<file path="src/rtl/pq_pkg.sv">
// Shared types and constants for the priority-queue drain block.
//  KEY_WIDTH / VAL_WIDTH / KV_WIDTH : geometry of one queue entry
//  kv_t           : packed {key, val}. The key occupies the upper bits.
//  drain_state_t  : drain FSM states
//  key_out_of_order() : key-ordering rule used by the order checker
package pq_pkg;

  localparam int KEY_WIDTH = 8;
  localparam int VAL_WIDTH = 8;
  localparam int KV_WIDTH  = KEY_WIDTH + VAL_WIDTH;

  typedef struct packed {
    logic [KEY_WIDTH-1:0] key;
    logic [VAL_WIDTH-1:0] val;
  } kv_t;

  typedef enum logic [1:0] {
    S_IDLE = 2'd0,
    S_RUN  = 2'd1,
    S_DONE = 2'd2
  } drain_state_t;

  // True when cur breaks the ordering against the previous key. Keys are unsigned.
  // Equal keys are never a violation.
  function automatic logic key_out_of_order(input logic [KEY_WIDTH-1:0] last_key,
                                            input logic [KEY_WIDTH-1:0] cur_key,
                                            input logic                 min_first);
    return min_first ? (cur_key < last_key) : (cur_key > last_key);
  endfunction

endpackage

</file>
<file path="src/rtl/pq_skid2.sv">
// Two-entry FIFO skid buffer of kv_t with a valid/ready output.
//  clk, rst        : clock and synchronous active-high reset
//  push, push_kv   : write one entry this cycle. The caller must respect slots_free.
//  out_valid       : buffer non-empty
//  out_ready       : downstream takes out_kv this cycle
//  out_kv          : oldest entry
//  slots_free      : room for a push this cycle. It includes an entry leaving on this
//                    same cycle's handshake, so a full buffer with out_ready=1 still
//                    accepts one push.
module pq_skid2
  import pq_pkg::*;
(
  input  logic       clk,
  input  logic       rst,
  input  logic       push,
  input  kv_t        push_kv,
  output logic       out_valid,
  input  logic       out_ready,
  output kv_t        out_kv,
  output logic [1:0] slots_free
);

  kv_t        head_q;   // oldest entry, drives out_kv
  kv_t        tail_q;   // second entry, valid only when count_q == 2
  logic [1:0] count_q;
  logic       pop;

  assign out_valid  = (count_q != 2'd0);
  assign out_kv     = head_q;
  assign pop        = out_valid && out_ready;
  assign slots_free = 2'd2 - count_q + {1'b0, pop};

  always_ff @(posedge clk) begin
    if (rst) begin
      // NOTE: the data registers are reset as well as the count, so out_kv reads
      // zero after reset and not a stale pair.
      count_q <= 2'd0;
      head_q  <= '0;
      tail_q  <= '0;
    end else begin
      if (pop) begin
        if (count_q == 2'd2) begin
          head_q <= tail_q;
          if (push) tail_q <= push_kv;
        end else if (push) begin
          head_q <= push_kv;
        end
      end else if (push) begin
        if (count_q == 2'd0) head_q <= push_kv;
        else                 tail_q <= push_kv;
      end
      count_q <= count_q + {1'b0, push} - {1'b0, pop};
    end
  end

endmodule

</file>
<file path="src/rtl/pq_drain.sv">
// Dequeue-side master for the shift-register priority queue.
// It pops the queue head whenever the skid buffer has room. The popped pairs stream out
// through a 2-entry valid/ready buffer. A drain runs either continuously (burst_len = 0)
// until stop, or for a counted burst.
// order_err is a sticky flag. It is set when a pop breaks key order against the previous
// pop, and only if no enqueue happened in between.
//  clk, rst            : clock and synchronous active-high reset
//  start, burst_len    : begin a drain from IDLE. burst_len = 0 means continuous.
//  stop                : end a continuous drain or abort a burst
//  pq_empty, pq_kvo    : queue status and head {key,val}
//  pq_enq              : enqueue strobe seen by the queue. Only monitored here.
//  pq_deq              : pop the head this cycle. pq_kvo is captured at this edge.
//  out_valid, out_ready, out_kv : popped-pair stream
//  busy, done, order_err        : status
module pq_drain
  import pq_pkg::*;
#(
  parameter int BURST_W   = 8,
  parameter bit MIN_FIRST = 1'b1
) (
  input  logic                clk,
  input  logic                rst,
  input  logic                start,
  input  logic [BURST_W-1:0]  burst_len,
  input  logic                stop,
  input  logic                pq_empty,
  input  logic [KV_WIDTH-1:0] pq_kvo,
  input  logic                pq_enq,
  output logic                pq_deq,
  output logic                out_valid,
  input  logic                out_ready,
  output logic [KV_WIDTH-1:0] out_kv,
  output logic                busy,
  output logic                done,
  output logic                order_err
);

  drain_state_t         state_q;
  logic [BURST_W-1:0]   len_q;       // burst length latched at start
  logic [BURST_W-1:0]   cnt_q;       // pops issued in this drain
  logic [KEY_WIDTH-1:0] base_key_q;  // key of the previous pop
  logic                 base_valid_q;
  logic [1:0]           slots_free;
  logic                 last_pop;
  logic [KEY_WIDTH-1:0] pop_key;
  kv_t                  buf_kv;

  assign pop_key = pq_kvo[KV_WIDTH-1 -: KEY_WIDTH];

  // stop wins over a pop in the same cycle. rst removes the pop immediately, so the
  // queue never loses an entry that the buffer is about to discard.
  assign pq_deq = !rst && (state_q == S_RUN) && !pq_empty && (slots_free != 2'd0) && !stop
                  && ((len_q == '0) || (cnt_q < len_q));

  assign last_pop = pq_deq && (len_q != '0) && (cnt_q + BURST_W'(1) == len_q);

  pq_skid2 u_skid (
    .clk        (clk),
    .rst        (rst),
    .push       (pq_deq),
    .push_kv    (kv_t'(pq_kvo)),
    .out_valid  (out_valid),
    .out_ready  (out_ready),
    .out_kv     (buf_kv),
    .slots_free (slots_free)
  );

  assign out_kv = buf_kv;

  // Drain FSM. busy and done are registered alongside the state.
  always_ff @(posedge clk) begin
    if (rst) begin
      state_q <= S_IDLE;
      len_q   <= '0;
      cnt_q   <= '0;
      busy    <= 1'b0;
      done    <= 1'b0;
    end else begin
      done <= 1'b0;
      unique case (state_q)
        S_IDLE: begin
          if (start) begin
            state_q <= S_RUN;
            busy    <= 1'b1;
            len_q   <= burst_len;
            cnt_q   <= '0;
          end
        end
        S_RUN: begin
          if (pq_deq) cnt_q <= cnt_q + BURST_W'(1);
          if (stop || last_pop) begin
            state_q <= S_DONE;
            done    <= 1'b1;
          end
        end
        S_DONE: begin
          state_q <= S_IDLE;
          busy    <= 1'b0;
        end
        default: begin
          state_q <= S_IDLE;
          busy    <= 1'b0;
        end
      endcase
    end
  end

  // Order checker. The baseline follows the latest pop. An enqueue may legally place a
  // smaller or larger key at the head, so an enqueue drops the baseline.
  always_ff @(posedge clk) begin
    if (rst) begin
      base_key_q   <= '0;
      base_valid_q <= 1'b0;
      order_err    <= 1'b0;
    end else begin
      if (pq_deq) begin
        if (base_valid_q && key_out_of_order(base_key_q, pop_key, MIN_FIRST))
          order_err <= 1'b1;
        base_key_q   <= pop_key;
        base_valid_q <= 1'b1;
      end
      // NOTE: the last non-blocking assignment to a register wins. An enqueue therefore
      // invalidates the baseline even in a cycle that also pops. That cycle's compare
      // has already used the old value.
      if (pq_enq) base_valid_q <= 1'b0;
    end
  end

endmodule
</file>
<file path="config.mk">
export PLATFORM = ihp-sg13g2
export DESIGN_NAME = pq_drain
export DESIGN_NICKNAME = d
export VERILOG_FILES = /design/src/rtl/pq_pkg.sv /design/src/rtl/pq_skid2.sv /design/src/rtl/pq_drain.sv
export SDC_FILE = /design/constraint.sdc
export NUM_CORES = 1
export LEC_CHECK = 0
export ABC_AREA = 1
export BUFFER_PORTS_ARGS = -buffer_cell sg13g2_buf_4
export CAP_MARGIN = 20
export CORE_MARGIN = 25
export CORE_UTILIZATION = 50
export DETAILED_ROUTE_END_ITERATION = 8
export HOLD_SLACK_MARGIN = 0.03
export PLACE_DENSITY = 0.71
export SLEW_MARGIN = 15
export SYNTH_ARGS = -nofsm -noshare
export SYNTH_HDL_FRONTEND = slang
export SYNTH_HIERARCHICAL = 1
export SYNTH_SLANG_ARGS = --single-unit
</file>
<file path="constraint.sdc">
create_clock -name clk -period 4.19 [get_ports clk]
set_input_delay 0.2095 -clock clk [delete_from_list [all_inputs] [get_ports clk]]
set_output_delay 0.2095 -clock clk [all_outputs]
set_load 0.01 [all_outputs]
</file>
# == Word level (Yosys, flattened, before mapping) ==
# Index checks and enable logic that the tools add are counted.
# totals
ff_bits,64
out_inout_bits,21
elab_cells,81
# op_classes
addsub,5
order_cmp,2
n_eq_ne,9
n_mux,18
n_bitwise,1
reduce_logical,33
# ops
operator,count
two-way mux 16 bit,9
< comparator 8 bit,2
two-way mux 8 bit,2
one-hot mux 8 bit (2 select lines),1
nonzero test 2 bit,6
logical AND 1 bit,9
adder 8 x 1 -> 8 bit (second input constant),1
== test 8 bit,1
logical NOT 8 bit,1
!= test 2 bit (second input constant),4
AND reduction 2 bit,4
nonzero test 8 bit,1
AND reduction 3 bit,2
adder 2 x 1 -> 2 bit,2
logical NOT 2 bit,2
two-way mux 2 bit,2
!= test 2 x 1 -> 1 bit (second input constant),2
one-hot mux 2 bit (2 select lines),1
AND reduction 4 bit,1
OR reduction 2 bit,2
logical NOT 1 bit,3
== test 2 x 1 -> 1 bit (second input constant),1
== test 2 bit (second input constant),1
logical OR 1 bit,2
other kinds (5),6

# == Longest topological paths before layout ==
# Gate-level depths: netlist (run 1).
# depth
word_depth,12
depth_mapped,17

# == Hierarchy ==
# Netlist (run 1), hierarchy kept.
# by_module_without_submodules
mod,instances,cells_each,area_each_um2,seq_area_each_um2
pq_skid2,1,250,3694.1,1665.6
pq_drain,1,249,3276.4,1469.7

# == Least setup slack after synthesis (run 1) ==
# OpenSTA, ideal clock, no wires.
# synth_timing
path_kind,register to register
startpoint,reg u_skid.count_q[1]
endpoint,reg u_skid/tail_q[0] (netlist name)
setup_time_ns,0.131
arrival_ns,1.557
required_ns,4.059
slack_ns,2.503
stages_incl_launch_ff,15
n_path_buf,2
cell_sequence,dfrbpq_1 nand3_1 buf_8 nand2_1 nor2_1 nor3_1 and2_1 inv_1 a21oi_1 inv_1 a21oi_2 nand2_2 buf_4 nor2_1 nor3_2
# synth_between
elab_chain_len,9
word_cells_on_any_way,16
classes_between,add/sub (2); eq/ne (4); mux (1); reduce/logical (9)
# synth_rtl
element,line,rtl
start: declaration,pq_skid2.sv:25,logic [1:0] count_q;
start signal: assignment,pq_skid2.sv:52,"count_q <= count_q + {1'b0, push} - {1'b0, pop};"
nonzero test 2 bit *,pq_skid2.sv:28,assign out_valid = (count_q != 2'd0);
logical AND 1 bit *,pq_skid2.sv:30,assign pop = out_valid && out_ready;
adder 2 x 1 -> 2 bit *,pq_skid2.sv:31,"assign slots_free = 2'd2 - count_q + {1'b0, pop};"
net slots_free[0],pq_drain.sv:43,logic [1:0] slots_free;
nonzero test 2 bit *,pq_drain.sv:52,assign pq_deq = !rst && (state_q == S_RUN) && !pq_empty && (slots_free != 2'd0) && !stop
logical AND 1 bit * (2 in series),pq_drain.sv:52,
logical AND 1 bit *,pq_drain.sv:53,&& ((len_q == '0) || (cnt_q < len_q));
net pq_deq,pq_drain.sv:29,"output logic pq_deq,"
!= test 2 bit (no line) or nonzero test 2 bit (tied branches),-,
AND reduction 4 bit (no line) *,-,
end signal: assignment,pq_skid2.sv:44,if (push) tail_q <= push_kv;
end signal: assignment,pq_skid2.sv:50,else tail_q <= push_kv;
end: declaration,pq_skid2.sv:24,kv_t tail_q;
# Mark *: on every way through the listed nets, which the timed path passes. The rest lies on a longest branch.
# A chain may end at the register's enable or synchronous reset.

# == Worst setup path after layout (run 1) ==
# layout_timing
startpoint,reg u_skid.count_q[1]
endpoint,reg u_skid/tail_q[9] (netlist name)
# layout_between
elab_chain_len,9
word_cells_on_any_way,16
classes_between,add/sub (2); eq/ne (4); mux (1); reduce/logical (9)
# layout_rtl
element,line
nonzero test 2 bit *,pq_skid2.sv:28
logical AND 1 bit *,pq_skid2.sv:30
adder 2 x 1 -> 2 bit *,pq_skid2.sv:31
net slots_free[0],pq_drain.sv:43
nonzero test 2 bit *,pq_drain.sv:52
logical AND 1 bit * (2 in series),pq_drain.sv:52
logical AND 1 bit *,pq_drain.sv:53
!= test 2 bit (no line) or nonzero test 2 bit (tied branches),-
AND reduction 4 bit (no line) *,-
# Marked as above.

==> qor.yml, run 1 <==
worst_ep_arrival_time_ns: 2.22
worstPathRequired_ns: 4.39
antennaDiodeCount: 0
period_share_pct: 48.2
n_fill_cell: 739
min_period_ns: 2.02
numCtsBuffers: 17
viasPerCell: 4.98
outcome: "complete, but fails checks"
design_power_total_mw: 1.40
fp-row-count: 30
crit_chain: "nand3_1 > nand2_1 > nor2_1 > nor3_1 > and2_1 > inv_1 > a21oi_1 > inv_1 > a21oi_2 > nand2_2 > buf_1 > inv_4 > buf_1 > nor2_1 > nor3_1"
start_util_pct: 52.3
netlist.top_cell.by_area: "dfrbpq_1"
coreArea_um2: 13300
dp.cells: 624
power.share.sequential_pct: 60.8
comb_power_share_pct: 6.9
final_core_util_pct: 63.8
dr.pass1.iters: 4
port_buffers: 51
cts_buffer_depth: 2
setup_violations: 0
cts_sinks: 64
holdCritPathClass: "in -> reg"
ys_seq_elements: 64
crit_slowest_cell: "dfrbpq_1"
drive_gt1_share_pct: 22.7
drv_fanout: 1
worst_slack_ns: 2.17
final_common_cell: "nand2_1"
ys_seq_area_share_pct: 45.0
path_class: "reg -> reg"
skew_ns: 0.00289
avgSynthCellArea_um2: 14.0
layout_common_cells: "109 x nand2_1, 64 x dfrbpq_1, 64 x tiehi"
grt-ovfl-total: 0
drc: 0
finalNonFillerCells: 642
io_pins: 52
pwr-share-clk_pct: 32.3
synth_top_area_share_pct: 45.0
slew_violations: 0
wl_um: 12100
hold_viol: 0
ctsHoldBuffers: 1
dp_hpwl_um: 9870
cts.repair.resized: 0
drtIter0Drc: 130
swShare_pct: 16.3
p_leak_nw: 342
nets: 675
wl_metal4_um: 98
die_h_um: 168
rsz0062_at_grt: "no"
post_drt_wl_per_cell_um: 18.9
tns_ns: 0
syn2layout_area_growth_pct: 22.0
grt_max_degree: 17
clock-root-buffer: "buf_4"
netlist_instances: 499
cts_tree: "built"
h-tree-depth: 4
drt-metal2-wl_um: 6490
cp-end-kind: "flip-flop"
internal_power_mw: 1.17
synth_cell_types: 30
die-area_um2: 28200
peakVddDrop_uv: 2970
routabilityCongestion: 0.491
grt_pass1_vias: 3378
pre_cts_ws_ns: 2.10
powerDensity_nw_per_um2: 165
route.metal3.wl_um: 5530
crit_path_start_kind: "flip-flop"
clk_latency_ns: 0.33
p_switching_mw: 0.230
ys_warn_count: 4
tightest_slew_ns: 0.316
slew_headroom_pct: 87.4
syn_area_um2: 6970
cp_max_fo: 8
clkSlewWorstSetupHoldPaths_ns: 0.03
grt_usage_pct: 6.28
violations: "max-fanout violations"
cts_setup_buffers: 0
fmax_mhz: 495
cpPeakStageDelay_ns: 0.25
antenna_found_initial: 0
highest_layer: "Metal4"
die_width_um: 168
drv_cap: 0
final_antenna_net_count: 0
tap_cells: 0
dr_total_vias: 3195
grt_pass1_wl_um: 20300
synth_area_leaders: "dfrbpq_1 45%, nand2_1 11%, nor2_1 6.0%"
==> state kept, by name, indices dropped and copies added (netlist names) <==
register,count
u_skid/out_kv,16
u_skid/tail_q,16
cnt_q,8
len_q,8
base_key_q,8
busy,1
base_valid_q,1
u_skid/count_q,2
state_q,2
order_err,1
done,1
==> final cells by class <==
cell class              instances  area (um2)  share of cell area (%)
multi-input cells             353        3170                    37.3
clock buffers                  17         392                    4.61
repair buffers                 80         960                    11.3
flip-flops and latches         64        3140                    36.9
inverters                      64         377                    4.44
tie cells                      64         464                    5.46
==> cell families after synthesis <==
group	count (synthesis)	share of synthesized area [%]
and+or+nand+nor	279	35.1
AOI/OAI and AO/OA	68	9.21
DFF	64	45.0
buffers and inverters	80	9.29
other	2	0.208
xor gates and xnor gates	6	1.25
==> cells in the mapped netlist <==
cell type	instances
nor2b_1	8
inv_1	58
nand2b_1	1
buf_1	5
nand2_1	109
nand3_1	18
inv_4	2
nor3_1	9
nand4_1	2
and3_1	1
nor3_2	11
xnor2_1	5
and2_1	2
buf_4	2
inv_2	3
buf_16	1
dfrbpq_1	64
inv_8	1
tiehi	2
nor2_1	58
buf_2	2
buf_8	6
nand2_2	38
nor2_2	11
nor2b_2	11
xor2_1	1
a22oi_1	11
o21ai_1	22
a21oi_1	34
a21oi_2	1
==> critical path, delay by kind of cell (launching register included) <==
family | cells | cell delay [ns]
buffers and inverters | 5 | 0.57
DFF | 1 | 0.25
and+or+nand+nor | 8 | 0.73
AOI/OAI and AO/OA | 2 | 0.34
==> through the flow <==
stage	area [um2]	hold WS [ns]
floorplan	7420	0.266
global placement	8090	0.278
detailed placement	8090	0.286
CTS	8500	0.0641
global route	8500	0.0519
finish	8500	0.0783
==> worst paths after layout <==
path	from	to	slack, ns	depth (start not counted)
min	pq_kvo[8]	u_skid/tail_q[8]	0.08	3
max reg2reg	u_skid/count_q[1]	u_skid/tail_q[9]	2.17	15
min reg2reg	base_key_q[0]	base_key_q[0]	0.29	2
max	u_skid/count_q[1]	u_skid/tail_q[9]	2.17	15
==> power by group through the flow <==
stage               sequential (mW)  clock, mW  combinational (mW)
floorplan                     0.861          0              0.0566
global placement              0.861          0              0.0956
detailed placement            0.862          0              0.0968
CTS                           0.854      0.465              0.0976
global route                  0.854      0.497               0.111
finish                        0.854      0.454              0.0972
==> layer usage <==
layer   track usage, %  vias up
Metal1               -     1836
Metal4               0        0
Metal2            15.1     1331
Metal3            10.5       28
Metal5               0        -
(Power assumes the default switching activity.)
==> run 2, diff against run 1 <==
- ABC_AREA: 1 -> 0
- PLACE_DENSITY: 0.71 -> 0.72
- clock period: 4.19 -> 2 ns (I/O delays scaled with it)
==> qor.yml, run 2 <==
clkSlewWorstSetupHoldPaths_ns: 0.03  # about the same
syn2layout_area_growth_pct: 28.1
design_power_total_mw: 3.00  # +110%
setup_violations: 0  # unchanged
dr_total_vias: 3345  # +4.7%
die-area_um2: 27300  # -3.5%
dr.pass1.iters: 4  # unchanged
violations: "max-fanout violations"
grt-ovfl-total: 0  # unchanged
port_buffers: 51  # unchanged
outcome: "complete, but fails checks"
min_period_ns: 1.81  # -0.208 ns
drive_gt1_share_pct: 13.2  # -9.5 points
synth_cell_types: 32  # +6.7%
min_from: "out_ready"
synth_area_leaders: "dfrbpq_1 47%, nand2_1 7.3%, a21oi_1 5.9%"
drc: 0  # unchanged
synth_flop_cell: "dfrbpq_1"
r2r_start: "u_skid/count_q[0]"
final_area_um2: 8490  # -0.19%
synth_top_area_share_pct: 47.3  # +2.4 points
drv_cap: 0  # unchanged
fp-row-count: 30  # unchanged
tap_cells: 0  # unchanged
clock-root-buffer: "buf_4"
grt_max_degree: 17  # unchanged
wl_um: 13000  # +7.1%
holdCritPathClass: "in -> reg"
drtIter0Drc: 269  # +110%
crit_path_start_kind: "flip-flop"
grt_pass1_wl_um: 21300  # +4.6%
ys_warn_count: 4  # unchanged
final_common_cell: "nand2_1"
grt_usage_pct: 6.83  # +0.55 points
nets: 623  # -7.7%
tightest_slew_ns: 0.571  # +0.255 ns
post_drt_wl_per_cell_um: 22.0  # +17%
antenna_found_initial: 0  # unchanged
worst_ep_arrival_time_ns: 2.02  # -0.20 ns
worst_slack_ns: 0.187  # -1.98 ns
gr-usage-metal2_pct: 17.4  # +2.3 points
hold_depth: 4  # +1
dp.cells: 544  # -13%
ys_seq_area_share_pct: 47.3  # +2.4 points
ys_seq_elements: 64  # unchanged
cts_buffer_depth: 2  # unchanged
crit_chain: "nor2b_2 > nand2b_1 > or2_1 > nand4_1 > nor4_2 > a22oi_1 > inv_2 > mux2_2 > nand2_2 > buf_2 > a221oi_1 > nor3_1"
dp_hpwl_um: 10000  # +1.5%
netlist_instances: 430  # -14%
coreArea_um2: 13000  # -2.9%
grt_pass1_vias: 3451  # +2.2%
holdWs_ns: 0.0778  # -0.000463 ns
clk_latency_ns: 0.33  # about the same
metal3_usage_pct: 10.6  # +0.16 points
synth_most_common_cell: "nand2_1"
hold_viol: 0  # unchanged
syn_area_um2: 6620  # -5.0%
pre_cts_ws_ns: 0.0282  # -2.07 ns
die_h_um: 165  # -1.8%
io_pins: 52  # unchanged
busiest_layer: "Metal2"
netlist.top_cell.by_area: "dfrbpq_1"
cts_tree: "built"
final_antenna_net_count: 0  # unchanged
slew_violations: 0  # unchanged
reg2reg_depth: 12  # -3
antennaDiodeCount: 0  # unchanged
peakVddDrop_uv: 5960  # +100%
layout_common_cells: "67 x nand2_1, 64 x dfrbpq_1, 64 x tiehi"
gr-usage-metal4_pct: 0  # unchanged
h-tree-depth: 4  # unchanged
worstPathRequired_ns: 2.21  # -2.18 ns
die_width_um: 165  # -1.8%
numCtsBuffers: 17  # unchanged
start_util_pct: 51.1  # -1.1 points
tns_ns: 0  # unchanged
final_core_util_pct: 65.5  # +1.7 points
powerDensity_nw_per_um2: 353  # +110%
routabilityCongestion: 0.476  # -3.1%
avgSynthCellArea_um2: 15.4  # +10%
cpPeakStageDelay_ns: 0.24  # about the same
r2r_slack_ns: 0.19  # -1.98 ns
synth_common_cells: "67 x nand2_1, 64 x dfrbpq_1, 43 x a21oi_1, 30 x nor2_1, 28 x o21ai_1"
cp-end-kind: "flip-flop"
viasPerCell: 5.67  # +14%
placed_cell_area_um2: 7620  # -5.9%
cp_max_fo: 8  # unchanged
fmax_mhz: 552  # +11%
crit_start: "u_skid/count_q[0]"
crit_slowest_cell: "dfrbpq_1"
drv_fanout: 1  # unchanged
finalNonFillerCells: 590  # -8.1%
skew_ns: 0.00323  # +0.000348 ns
cts_sinks: 64  # unchanged
p_leak_nw: 331  # -3.0%
slew_headroom_pct: 77.2  # -10 points
path_class: "reg -> reg"
rsz0062_at_grt: "no"
period_share_pct: 90.7  # +42 points
run 2: logic make-up after synthesis:
family | Yosys count | synth area share (%)
buffers and inverters | 50 | 8.22
XOR/XNOR | 7 | 1.53
other | 2 | 0.219
AO/OA/AOI/OAI | 100 | 15.7
flip-flops | 64 | 47.3
AND/OR/NAND/NOR | 206 | 26.7
multiplexers | 1 | 0.301
run 2: worst paths after layout:
check                      end
max           u_skid/out_kv[4]
min          u_skid/count_q[1]
max reg2reg   u_skid/out_kv[4]
min reg2reg      base_key_q[7]
run 2: cell type report:
type / count / area (um2)
fill: 663 / 4470
inverter: 18 / 99.8
tie: 64 / 464
multi-input combinational: 314 / 2950
clock buffer: 17 / 392
timing repair buffer: 113 / 1450
sequential: 64 / 3140
run 2: per-layer routing:
layer   share of wire [%]  wire [um]
Metal5                  0          0
Metal4                2.0        258
Metal3                 45       5810
Metal2                 53       6920
run 2: worst max-delay path, delay by kind of cell (launching register included):
| family | cells | cell delay, ns |
|---|---|---|
| compound gates | 2 | 0.28 |
| flops | 1 | 0.24 |
| mux | 1 | 0.13 |
| simple gates | 7 | 0.84 |
| buf+inv | 2 | 0.22 |
run 2: power breakdown:
| part | total (mW) | switching [mW] | internal [mW] |
|---|---|---|---|
| clock network | 0.946 | 0.345 | 0.601 |
| registers | 1.80 | 0.0222 | 1.78 |
| logic | 0.249 | 0.119 | 0.129 |
| total | 3.00 | 0.487 | 2.51 |
run 2: repair_timing:
item                                   in CTS  in global routing
hold buffers                               28                  0
gates resized for setup                     1                  3
endpoints found under the hold margin      40                  0
setup endpoints to repair                   1                 33
pin swaps                                   0                  2
setup buffers                               0                  1
cloned                                      0                  0
==> run 3, diff against run 2 <==
- ABC_AREA: 0 -> 1
- PLACE_DENSITY: 0.72 -> 0.71
==> qor.yml, run 3 (synthesized netlist as in run 1, its figures left out) <==
crit_chain: "inv_4 > nand3_1 > nand2_1 > nor2_1 > nor3_1 > and2_1 > inv_1 > a21oi_2 > inv_1 > a21oi_2 > nand2_2 > inv_4 > buf_1 > nor2_1 > nor3_1"
grt_usage_pct: 6.49  # -0.34 points
cp_max_fo: 7  # -1
worst_ep_arrival_time_ns: 1.89  # -0.13 ns
die_width_um: 168  # +1.8%
period_share_pct: 84.8  # -5.9 points
path_class: "reg -> reg"
port_buffers: 51  # unchanged
peakVddDrop_uv: 9610  # +61%
ff_latch_area_um2: 3140  # unchanged
wl_um: 12800  # -1.5%
outcome: "complete, but fails checks"
grt-ovfl-total: 0  # unchanged
cpPeakStageDelay_ns: 0.23  # about the same
die-area_um2: 28200  # +3.6%
viasPerCell: 5.04  # -11%
fmax_mhz: 590  # +6.9%
antenna_found_initial: 0  # unchanged
post_drt_wl_per_cell_um: 19.1  # -13%
drc: 0  # unchanged
numCtsBuffers: 17  # unchanged
cts_buffer_depth: 2  # unchanged
drtIter0Drc: 141  # -48%
holdCritPathClass: "in -> reg"
multi_input_area_um2: 3180  # +7.9%
final_antenna_net_count: 0  # unchanged
grt_pass1_vias: 3470  # +0.55%
slew_headroom_pct: 89.8  # +13 points
dp_hpwl_um: 10000  # +0.23%
setup_violations: 0  # unchanged
hold_viol: 0  # unchanged
cts_sinks: 64  # unchanged
cts_tree: "built"
syn2layout_area_growth_pct: 28.8
n_fill_cell: 674  # +1.7%
dr_total_vias: 3379  # +1.0%
skew_ns: 0.00411  # +0.000874 ns
antennaDiodeCount: 0  # unchanged
p_leak_nw: 330  # -0.52%
crit_path_start_kind: "flip-flop"
coreArea_um2: 13300  # +2.9%
h-tree-depth: 4  # unchanged
drive_gt1_share_pct: 22.1  # +8.8 points
final_common_cell: "nand2_1"
violations: "max-fanout violations"
placed_cell_area_um2: 8120  # +6.6%
io_pins: 52  # unchanged
start_util_pct: 52.3  # +1.1 points
clock-root-buffer: "buf_4"
nets: 704  # +13%
fp-row-count: 30  # unchanged
rsz0062_at_grt: "no"
cp-end-kind: "flip-flop"
grt_pass1_wl_um: 21000  # -1.0%
slew_violations: 0  # unchanged
layout_common_cells: "109 x nand2_1, 64 x dfrbpq_1, 64 x tiehi"
crit_slowest_cell: "dfrbpq_1"
drv_fanout: 1  # unchanged
powerDensity_nw_per_um2: 332  # -6.1%
clkSlewWorstSetupHoldPaths_ns: 0.03  # about the same
tap_cells: 0  # unchanged
grt_max_degree: 17  # unchanged
min_period_ns: 1.70  # -0.117 ns
routabilityCongestion: 0.495  # +3.9%
tns_ns: 0  # unchanged
die_h_um: 168  # +1.8%
dr.pass1.iters: 4  # unchanged
worstPathRequired_ns: 2.19  # -0.02 ns
clk_latency_ns: 0.33  # about the same
final_area_um2: 8980  # +5.8%
drv_cap: 0  # unchanged
tightest_slew_ns: 0.256  # -0.316 ns
==> run 3: area by class of cell <==
| class | instances | share of cell area, % |
|---|---|---|
| clock buffers | 17 | 4.36 |
| inverters | 64 | 4.20 |
| multi-input cells | 353 | 35.4 |
| flip-flops and latches | 64 | 34.9 |
| tie cells | 64 | 5.17 |
| repair buffers | 109 | 15.9 |
==> run 3: path summary, 6_finish.rpt <==
| check | startpoint | end | slack, ns | cells after the start |
|---|---|---|---|---|
| max reg2reg | u_skid/count_q[0] | u_skid/tail_q[13] | 0.30 | 15 |
| min | out_ready | u_skid/count_q[1] | 0.12 | 5 |
| max | u_skid/count_q[0] | u_skid/tail_q[13] | 0.30 | 15 |
| min reg2reg | base_key_q[0] | base_key_q[0] | 0.29 | 2 |
==> run 3: metrics by stage <==
stage | cells | setup WS, ns | utilization (%) | total power [mW] | hold WS [ns]
finish | 671 | 0.304 | 67.3 | 2.98 | 0.121
global route | 671 | 0.0641 | 67.3 | 3.10 | 0.107
CTS | 671 | 0.191 | 67.3 | 3.00 | 0.105
detailed placement | 626 | 0.195 | 60.9 | 2.01 | 0.236
global placement | 626 | 0.355 | 60.9 | 2.01 | 0.233
floorplan | 561 | 0.313 | - | 1.92 | 0.158
==> run 3: where the power goes <==
part / switching (mW) / total (mW) / internal (mW)
Clock: 0.344 / 0.946 / 0.602
Sequential: 0.0151 / 1.79 / 1.77
Combinational: 0.128 / 0.243 / 0.115
Total: 0.487 / 2.98 / 2.49
==> run 3: critical path, delay by kind of cell (launching register included) <==
kind,cells,cell delay [ns]
buffers and inverters,5,0.38
flip-flops,1,0.23
AO/OA/AOI/OAI,2,0.20
AND/OR/NAND/NOR,8,0.73
==> run 3: repair_timing <==
item                                    4_1_cts  5_1_grt
hold buffers                                 28        0
hold endpoints to repair                     43        0
endpoints found under the setup margin        0        2
setup buffers                                 0        0
gates resized for setup                       0        1
==> run 3: layer usage <==
layer / vias to the layer above / GRT usage (%) / routed length, um
Metal3: 62 / 9.83 / 5470
Metal1: 1900 / - / -
Metal2: 1417 / 16.7 / 6960
Metal4: 0 / 0.253 / 367
Metal5: - / 0 / 0
